$ cat src/rtl/dtc_stream_eval.sv
// Streaming evaluator for an external combinational classifier: it registers each sample, captures the decision and keeps saturating statistics.
// Optional confusion-matrix counters are built when DTC_EVAL_CONFUSION_EN is defined.
module dtc_stream_eval #(
  parameter int FEAT_W = 13,
  parameter int CNT_W  = 16
) (
  input  logic              clk,
  input  logic              rst,
  input  logic              in_valid,
  output logic              in_ready,
  input  logic [FEAT_W-1:0] in_feat,
  input  logic              in_label,
  output logic [FEAT_W-1:0] cls_inp,
  input  logic              cls_outp,
  output logic              out_valid,
  input  logic              out_ready,
  output logic              out_pred,
  output logic              out_match,
  input  logic              clear,
  output logic [CNT_W-1:0]  sample_cnt,
  output logic [CNT_W-1:0]  err_cnt,
`ifdef DTC_EVAL_CONFUSION_EN
  output logic [CNT_W-1:0]  tp_cnt,
  output logic [CNT_W-1:0]  fp_cnt,
  output logic [CNT_W-1:0]  tn_cnt,
  output logic [CNT_W-1:0]  fn_cnt,
`endif
  output logic [1:0]        state
);

  // Handshakes: a transfer happens on a rising edge where valid and ready are both high.
  // valid never waits on ready; in_ready in HOLD follows out_ready combinationally.
  typedef enum logic [1:0] {
    IDLE = 2'd0,
    EVAL = 2'd1,
    HOLD = 2'd2
  } state_t;

  state_t state_q;
  state_t state_d;
  logic   label_q;
  logic   accept;
  logic   eval_fire;
  logic   mismatch;

  function automatic logic [CNT_W-1:0] sat_inc(input logic [CNT_W-1:0] v);
    return (v == {CNT_W{1'b1}}) ? v : v + 1'b1;
  endfunction

  assign state     = state_q;
  assign accept    = in_valid & in_ready;
  assign eval_fire = (state_q == EVAL);
  assign mismatch  = (cls_outp != label_q);

  always_ff @(posedge clk) begin
    if (rst) state_q <= IDLE;
    else     state_q <= state_d;
  end

  always_comb begin
    state_d = state_q;
    case (state_q)
      IDLE:    if (in_valid) state_d = EVAL;
      EVAL:    state_d = HOLD;
      HOLD:    if (out_ready) state_d = in_valid ? EVAL : IDLE;
      default: state_d = IDLE;
    endcase
  end

  always_comb begin
    in_ready  = 1'b0;
    out_valid = 1'b0;
    case (state_q)
      IDLE: in_ready = 1'b1;
      HOLD: begin
        out_valid = 1'b1;
        in_ready  = out_ready;
      end
      default: ;
    endcase
  end

  // cls_inp only moves on accept so the classifier sees a stable vector in EVAL.
  always_ff @(posedge clk) begin
    if (rst) begin
      cls_inp   <= '0;
      label_q   <= 1'b0;
      out_pred  <= 1'b0;
      out_match <= 1'b0;
    end else begin
      if (accept) begin
        cls_inp <= in_feat;
        label_q <= in_label;
      end
      if (eval_fire) begin
        out_pred  <= cls_outp;
        out_match <= ~mismatch;
      end
    end
  end

  // clear wins over the EVAL increment of the same edge.
  always_ff @(posedge clk) begin
    if (rst || clear) begin
      sample_cnt <= '0;
      err_cnt    <= '0;
    end else if (eval_fire) begin
      sample_cnt <= sat_inc(sample_cnt);
      if (mismatch) err_cnt <= sat_inc(err_cnt);
    end
  end

`ifdef DTC_EVAL_CONFUSION_EN
  always_ff @(posedge clk) begin
    if (rst || clear) begin
      tp_cnt <= '0;
      fp_cnt <= '0;
      tn_cnt <= '0;
      fn_cnt <= '0;
    end else if (eval_fire) begin
      case ({cls_outp, label_q})
        2'b11:   tp_cnt <= sat_inc(tp_cnt);
        2'b10:   fp_cnt <= sat_inc(fp_cnt);
        2'b00:   tn_cnt <= sat_inc(tn_cnt);
        default: fn_cnt <= sat_inc(fn_cnt);
      endcase
    end
  end
`endif

endmodule

$ cat config.mk
export PLATFORM = ihp-sg13g2
export DESIGN_NAME = dtc_stream_eval
export DESIGN_NICKNAME = d
export VERILOG_FILES = /design/src/rtl/dtc_stream_eval.sv
export SDC_FILE = /design/constraint.sdc
export NUM_CORES = 1
export LEC_CHECK = 0
export ABC_CLOCK_PERIOD_IN_PS = 3300
export BUFFER_PORTS_ARGS = -buffer_cell sg13g2_buf_2
export CORE_MARGIN = 20
export CORE_UTILIZATION = 45
export CTS_CLUSTER_DIAMETER = 40
export CTS_CLUSTER_SIZE = 5
export DETAILED_ROUTE_END_ITERATION = 10
export PLACE_DENSITY = 0.7
export SYNTH_ARGS = -nofsm -noshare
export SYNTH_HDL_FRONTEND = slang
export SYNTH_SLANG_ARGS = --single-unit
$ cat constraint.sdc
create_clock -name clk -period 3.3 [get_ports clk]
set_input_delay 0.66 -clock clk [delete_from_list [all_inputs] [get_ports clk]]
set_output_delay 0.66 -clock clk [all_outputs]
set_load 0.01 [all_outputs]
Word level (Yosys, flattened, before mapping)
Cells that the tools add are included.
- add/subtract/negate cells: 2
- eq/ne operators: 7
- multiplexer cells: 6
- bitwise gates (word level): 4
- reduce and logical (&&, ||, !) cells: 5
- operators by type and width (cell ; number):
    16-bit by 1-bit adder with 16-bit output (second input constant) ; 2
    16-bit equality test (second input constant) ; 2
    2-bit case mux with 3 select lines ; 1
    2-bit 2-to-1 mux ; 2
    2-bit != test (second input constant) ; 2
    2-bit AND reduction ; 2
    1-bit inverter ; 3
    3-bit AND reduction ; 1
    2-bit by 1-bit equality test with 1-bit output (second input constant) ; 1
    2-bit equality test (second input constant) ; 1
    2-bit zero test ; 1
    1-bit 2-to-1 mux ; 2
    1-bit case mux with 2 select lines ; 1
    1-bit AND ; 1
    1-bit logical OR ; 1
    1-bit != test ; 1
- register bits after elaboration: 50
- input bits: 20
- output and inout port bits: 51

Logic depth before layout (Yosys ltp)
Gate-level depths: netlist of run 1.
- word-level depth: 3
- gate-level depth with buffers: 6
- gate-level depth less buffers: 4

Worst setup path before layout of run 1
No wires, ideal clock.
- path kind: in2reg
- from: in cls_outp
- to: reg err_cnt[10]
- setup time: 127 ps
- arrival: 1345 ps
- required time: 3173 ps
- setup slack: 1828 ps
- stages on the path: 4
- cells stage by stage: xor2_1 -> nand4_1 -> or4_1 -> o21ai_1
- cells in the longest elaborated chain, start to end: 2
- RTL lines (item ; RTL line ; source):
    start: declaration ; 14 ; input logic cls_outp,
    1-bit != test ; 53 ; assign mismatch = (cls_outp != label_q);
    3-bit AND reduction (no line) ; n/a ;
    end signal: assignment ; 109 ; if (mismatch) err_cnt <= sat_inc(err_cnt);
    end: declaration ; 21 ; output logic [CNT_W-1:0] err_cnt,
No other way between the ends.
A chain may end at the register's enable or synchronous reset.

Worst setup path in the final report of run 1
- from: in out_ready
- to: out in_ready
- cells in the longest elaborated chain, start to end: 1
- RTL lines (item ; RTL line ; source):
    start: declaration ; 16 ; input logic out_ready,
    1-bit case mux with 2 select lines ; 73 ; case (state_q)
    end: declaration ; 10 ; output logic in_ready,
No other way between the ends.

==> impl_metrics.tcl, run 1 <==
set metrics [dict create \
    antenna_found_initial 0 \
    path_max_fanout 2 \
    grt_pass1_wl_um 14800 \
    finalCritPeriodShare 0.487 \
    cp_slowest_cell "nor2b_1" \
    setup_viol 0 \
    vias 2354 \
    clk_pin_slew_ns 0.05 \
    synth-seq-cells 50 \
    cts_tree "built" \
    cts_setup_buffers 0 \
    wl_metal2_um 4840 \
    outcome "complete, no violations" \
    grt_pass1_vias 2400 \
    tightestPinTransition_ns 0.394 \
    cts_made_buffers 9 \
    gp_congestion 0.548 \
    cp.required_ns 2.64 \
    fp.coreArea_um2 10000 \
    area_growth_pct 24.4 \
    min_path_type "reg -> reg" \
    cp_num_buf_inv 2 \
    ant_nets 0 \
    synth.avg_cell_area_um2 16.3 \
    nets 439 \
    crit_path_start_kind "input pin" \
    total_leakage_power_nw 278 \
    ios 71 \
    drtIter0Drc 104 \
    yosysUniqueCellTypes 28 \
    maxCapViolCount 0 \
    critPathMaxStageDelay_ns 0.09 \
    drive_gt1_frac 0.194 \
    min_period_ns 1.61 \
    port-buffer-count 70 \
    powerDensity_nw_per_um2 195 \
    routed_via_density 5.57 \
    crit_path_end_kind "output port" \
    crit_top_cell "buf_2" \
    worstPathCellList "buf_2 -> nor2b_1 -> nor2_1 -> buf_2" \
    initial_core_util 0.470 \
    syn_area_um2 4720 \
    wl_metal4_um 149 \
    setup_tns_ns 0 \
    wl_um 9570 \
    finClkSkew_ns 0.00539 \
    layout_common_cells "buf_2, dfrbpq_1, tiehi" \
    drt_pass1_iterations 4 \
    num_antenna_cells 0 \
    drv_fanout 0 \
    synth_cells 289 \
    drc 0 \
    maxSlewViolCount 0 \
    slew_headroom 0.843 \
    clock.fmax_mhz 622 \
    overflow 0 \
    hold_ws_ns 0.306 \
    cts_resized 0 \
    cts_sinks 50 \
    synth.yosys.seq_area_share 0.519 \
    hold_buffers 0 \
    gr-usage-all-layers 0.0657 \
    path_class "in -> out" \
    dieArea_um2 20300 \
    die_w_um 142 \
    die_h_um 142 \
    cp_top_family "buffers and inverters" \
    rows 26 \
    ir_worst_vdd_v 0.00238 \
    h-tree-depth 3 \
    nWellTaps 0 \
    grt_max_degree 9 \
    clk_latency_ns 0.23 \
    ys_warn_count 1 \
    finalHoldViolCount 0 \
    cts_buffer_depth 2 \
    rsz0062_at_grt "false" \
    cts_root_buffer "buf_4" \
    wl_metal3_um 4580 \
    hpwlAfterDp_um 7680 \
    post_drt_wl_per_cell_um 22.6 \
    worstPathArrival_ns 0.95 \
    fill_cells 580 \
    final_common_cell "buf_2" \
]
## synthesized netlist by cell type
| cell type | count | share of area |
|---|---|---|
| dfrbpq_1 | 50 | 0.52 |
| a21oi_1 | 34 | 0.065 |
| nand2_1 | 27 | 0.041 |
| nor2_1 | 24 | 0.037 |
| nand2b_1 | 19 | 0.036 |
| nor3_1 | 17 | 0.033 |
| o21ai_1 | 17 | 0.033 |
| and2_1 | 13 | 0.025 |
| nand4_1 | 12 | 0.028 |
| buf_1 | 11 | 0.017 |
| inv_1 | 8 | 0.0092 |
| nand3_1 | 8 | 0.015 |
| and4_1 | 7 | 0.022 |
| mux2_1 | 7 | 0.027 |
| nor4_1 | 6 | 0.014 |
| or3_1 | 6 | 0.016 |
| nor2b_1 | 4 | 0.0077 |
| or4_1 | 4 | 0.012 |
| a221oi_1 | 3 | 0.0092 |
| and3_1 | 2 | 0.0054 |
| nor4_2 | 2 | 0.0092 |
| or2_1 | 2 | 0.0038 |
| buf_2 | 1 | 0.0019 |
| nand3b_1 | 1 | 0.0027 |
| nor3_2 | 1 | 0.0035 |
| tiehi | 1 | 0.0015 |
| xnor2_1 | 1 | 0.0031 |
| xor2_1 | 1 | 0.0031 |
## report_power, final
group,total [W],internal [W],switching [W]
clock,0.000240,0.000106,0.000134
sequential,0.000839,0.000833,0.00000596
combinational,0.0000661,0.0000274,0.0000387
total,0.00115,0.000966,0.000179
## per-stage QoR
stage	power, W	util	worst slack [ns]	cell area, um2	std cells
after CTS	0.00115	0.585	1.69	5880	423
final	0.00115	0.585	1.69	5880	423
after floorplan	0.000887	-	1.83	5080	338
after global placement	0.000915	0.568	1.61	5710	408
after detailed placement	0.000916	0.568	1.54	5710	408
after global routing	0.00118	0.585	1.67	5880	423
## final timing paths
check | start | to | slack, ns | cells past startpoint
min | cls_inp[12]$_SDFFE_PP0P_ | cls_inp[12]$_SDFFE_PP0P_ | 0.31 | 2
min reg2reg | cls_inp[12]$_SDFFE_PP0P_ | cls_inp[12]$_SDFFE_PP0P_ | 0.31 | 2
max reg2reg | state[0]$_SDFFE_PP0P_ | err_cnt[3]$_SDFFE_PP0P_ | 1.93 | 5
max | out_ready | in_ready | 1.69 | 4
## kinds of logic (layout without fill, tap and decap cells)
family | after synthesis | after routing | share of synthesized area
xor+xnor | 2 | 2 | 0.00615
simple gates | 155 | 155 | 0.312
other cells | 1 | 50 | 0.00154
mux | 7 | 7 | 0.0269
flops | 50 | 50 | 0.519
buf+inv | 20 | 105 | 0.0280
compound gates | 54 | 54 | 0.107
## registers in the layout (all words and copies together) (netlist names)
signal      count
cls_inp        13
out_pred        1
state           2
sample_cnt     16
err_cnt        16
label_q         1
out_match       1
## final cells by class
class	instances	area, um2	share of cell area
Inverter	8	43.5	0.00741
Timing Repair Buffer	82	722	0.123
Clock inverter	6	32.7	0.00556
Multi-Input combinational cell	218	2130	0.363
Tie cell	50	363	0.0618
Clock buffer	9	131	0.0222
Sequential cell	50	2450	0.417
## worst min-delay path: stages (launching register included)
cell      delay (ns)
dfrbpq_1        0.18
nand2b_1        0.04
a21oi_1         0.05
## metal layers
layer | vias up | GRT usage | share of wire
Metal5 | - | 0 | 0
Metal4 | 0 | 0 | 0.016
Metal3 | 40 | 0.109 | 0.48
Metal2 | 1034 | 0.159 | 0.51
Metal1 | 1280 | - | -
No activity file was read; power rests on OpenSTA's default activity.
==> run 2, diff against run 1 <==
--- a/config.mk
+++ b/config.mk
@@ -5,14 +5,14 @@
 export SDC_FILE = /design/constraint.sdc
 export NUM_CORES = 1
 export LEC_CHECK = 0
-export ABC_CLOCK_PERIOD_IN_PS = 3300
+export ABC_CLOCK_PERIOD_IN_PS = 1350
 export BUFFER_PORTS_ARGS = -buffer_cell sg13g2_buf_2
 export CORE_MARGIN = 20
 export CORE_UTILIZATION = 45
 export CTS_CLUSTER_DIAMETER = 40
 export CTS_CLUSTER_SIZE = 5
 export DETAILED_ROUTE_END_ITERATION = 10
-export PLACE_DENSITY = 0.7
+export PLACE_DENSITY = 0.73
 export SYNTH_ARGS = -nofsm -noshare
 export SYNTH_HDL_FRONTEND = slang
 export SYNTH_SLANG_ARGS = --single-unit
==> constraint.sdc (replaced) <==
create_clock -name clk -period 1.35 [get_ports clk]
set_input_delay 0.27 -clock clk [delete_from_list [all_inputs] [get_ports clk]]
set_output_delay 0.27 -clock clk [all_outputs]
set_load 0.01 [all_outputs]
==> impl_metrics.tcl, run 2 (synthesis gave the netlist of run 1 again) <==
set metrics [dict create \
    clock.fmax_mhz 809 \
    setup_tns_ns 0 \
    cp.required_ns 1.46 \
    path_class "reg -> reg" \
    vias 2435 \
    internal_power_w 0.00237 \
    cts_sinks 50 \
    pre_cts_ws_ns 0.0877 \
    setup_viol 0 \
    maxCapViolCount 0 \
    drc 0 \
    path_max_fanout 8 \
    powerDensity_nw_per_um2 465 \
    wl_metal3_um 4650 \
    wl_metal2_um 5070 \
    drtIter0Drc 176 \
    finClkSkew_ns 0.00387 \
    nWellTaps 0 \
    rsz0062_at_grt "false" \
    cts_tree "built" \
    nets 457 \
    grt_pass1_wl_um 15500 \
    rows 26 \
    dp_cells 426 \
    total_leakage_power_nw 275 \
    num_antenna_cells 0 \
    critPathMaxStageDelay_ns 0.37 \
    finalHoldViolCount 0 \
    clk_pin_slew_ns 0.05 \
    antenna_found_initial 0 \
    drive_gt1_frac 0.195 \
    final_cell_area_um2 6020 \
    instances_no_fill 441 \
    grt_max_degree 9 \
    post_drt_wl_per_cell_um 22.4 \
    cp_num_buf_inv 0 \
    die_w_um 142 \
    hold_buffers 0 \
    overflow 0 \
    slew_headroom 0.838 \
    hpwlAfterDp_um 7940 \
    largestRegisters "err_cnt (16), sample_cnt (16), cls_inp (13)" \
    p_switching_w 0.000428 \
    worstPathArrival_ns 1.34 \
    worstPathCellList "nand4_1 -> nor4_2 -> or3_1 -> a21oi_1" \
    initial_core_util 0.470 \
    final_common_cell "buf_2" \
    routed_via_density 5.52 \
    maxSlewViolCount 0 \
    min_path_type "in -> reg" \
    finalCritPeriodShare 0.915 \
    h-tree-depth 3 \
    dr.max_layer_used "Metal4" \
    fp.coreArea_um2 10000 \
    dpl_cell_area_um2 5850 \
    timing.final.ws_setup_ns 0.114 \
    wl_metal4_um 142 \
    grt_pass1_vias 2485 \
    cts_buffer_depth 2 \
    min_period_ns 1.24 \
    area_growth_pct 27.4 \
    ir_worst_vdd_v 0.00472 \
    tightestPinTransition_ns 0.407 \
    crit_path_start_kind "flip-flop" \
    port-buffer-count 70 \
    seq_power_share 0.733 \
    cts_made_buffers 9 \
    gr-usage-all-layers 0.0681 \
    drv_fanout 0 \
    layout_common_cells "buf_2, dfrbpq_1, tiehi" \
    outcome "complete, no violations" \
    ant_nets 0 \
    cts_root_buffer "buf_4" \
    clk_latency_ns 0.23 \
    swShare 0.153 \
    gp_congestion 0.538 \
    clkPwrFrac 0.206 \
    cp_top_family "simple AND/OR/NAND/NOR gates" \
    comb_power_share 0.061 \
    cp_slowest_cell "nor4_2" \
    ios 71 \
    die_h_um 142 \
    crit_path_end_kind "flip-flop" \
    wl_um 9860 \
    drt_pass1_iterations 4 \
    dieArea_um2 20300 \
]
==> run 2: cell count changes in the layout (fill, tap and decap cells not counted), sizes merged <==
cell and change:
buf +18
==> run 2: cell type report <==
class	instances	area, um2
Fill cell	557	4030
Clock inverter	6	32.7
Tie cell	50	363
Clock buffer	9	131
Multi-Input combinational cell	218	2140
Timing Repair Buffer	100	858
Sequential cell	50	2450
Inverter	8	43.5
==> run 2: what timing repair did <==
item	in CTS	in global routing
hold endpoints to repair	0	0
setup buffers	0	0
endpoints found under the setup margin	0	1
resized for setup	0	1
==> run 2: power groups by stage <==
stage / clock, W / combinational (W) / sequential (W)
3_5_place_dp: 0 / 0.000168 / 0.00208
6_report: 0.000575 / 0.000170 / 0.00205
5_1_grt: 0.000652 / 0.000188 / 0.00205
2_1_floorplan: 0 / 0.0000879 / 0.00208
3_3_place_gp: 0 / 0.000165 / 0.00208
4_1_cts: 0.000606 / 0.000169 / 0.00205
==> run 2: worst reg2reg max path, stage delays in order, from the launching register on <==
cell,delay (ns)
dfrbpq_1,0.24
nand4_1,0.25
nor4_2,0.37
or3_1,0.18
a21oi_1,0.08
==> run 2: final timing paths <==
kind / startpoint / end / slack, ns / depth (start not counted)
min reg2reg: cls_inp[0]$_SDFFE_PP0P_ / cls_inp[0]$_SDFFE_PP0P_ / 0.31 / 2
max: err_cnt[3]$_SDFFE_PP0P_ / err_cnt[1]$_SDFFE_PP0P_ / 0.11 / 4
max reg2reg: err_cnt[3]$_SDFFE_PP0P_ / err_cnt[1]$_SDFFE_PP0P_ / 0.11 / 4
min: in_feat[0] / cls_inp[0]$_SDFFE_PP0P_ / 0.21 / 3
==> run 2: through the flow <==
step | power, W | util | hold WS, ns
after floorplan | 0.00217 | - | 0.300
final | 0.00280 | 0.599 | 0.206
after detailed placement | 0.00225 | 0.582 | 0.297
after global placement | 0.00224 | 0.582 | 0.293
after CTS | 0.00282 | 0.598 | 0.193
after global routing | 0.00289 | 0.599 | 0.183
==> run 2: metal layers <==
layer,vias to the layer above,GRT usage
Metal5,-,0
Metal4,0,0
Metal3,29,0.111
Metal2,1084,0.167
Metal1,1322,-
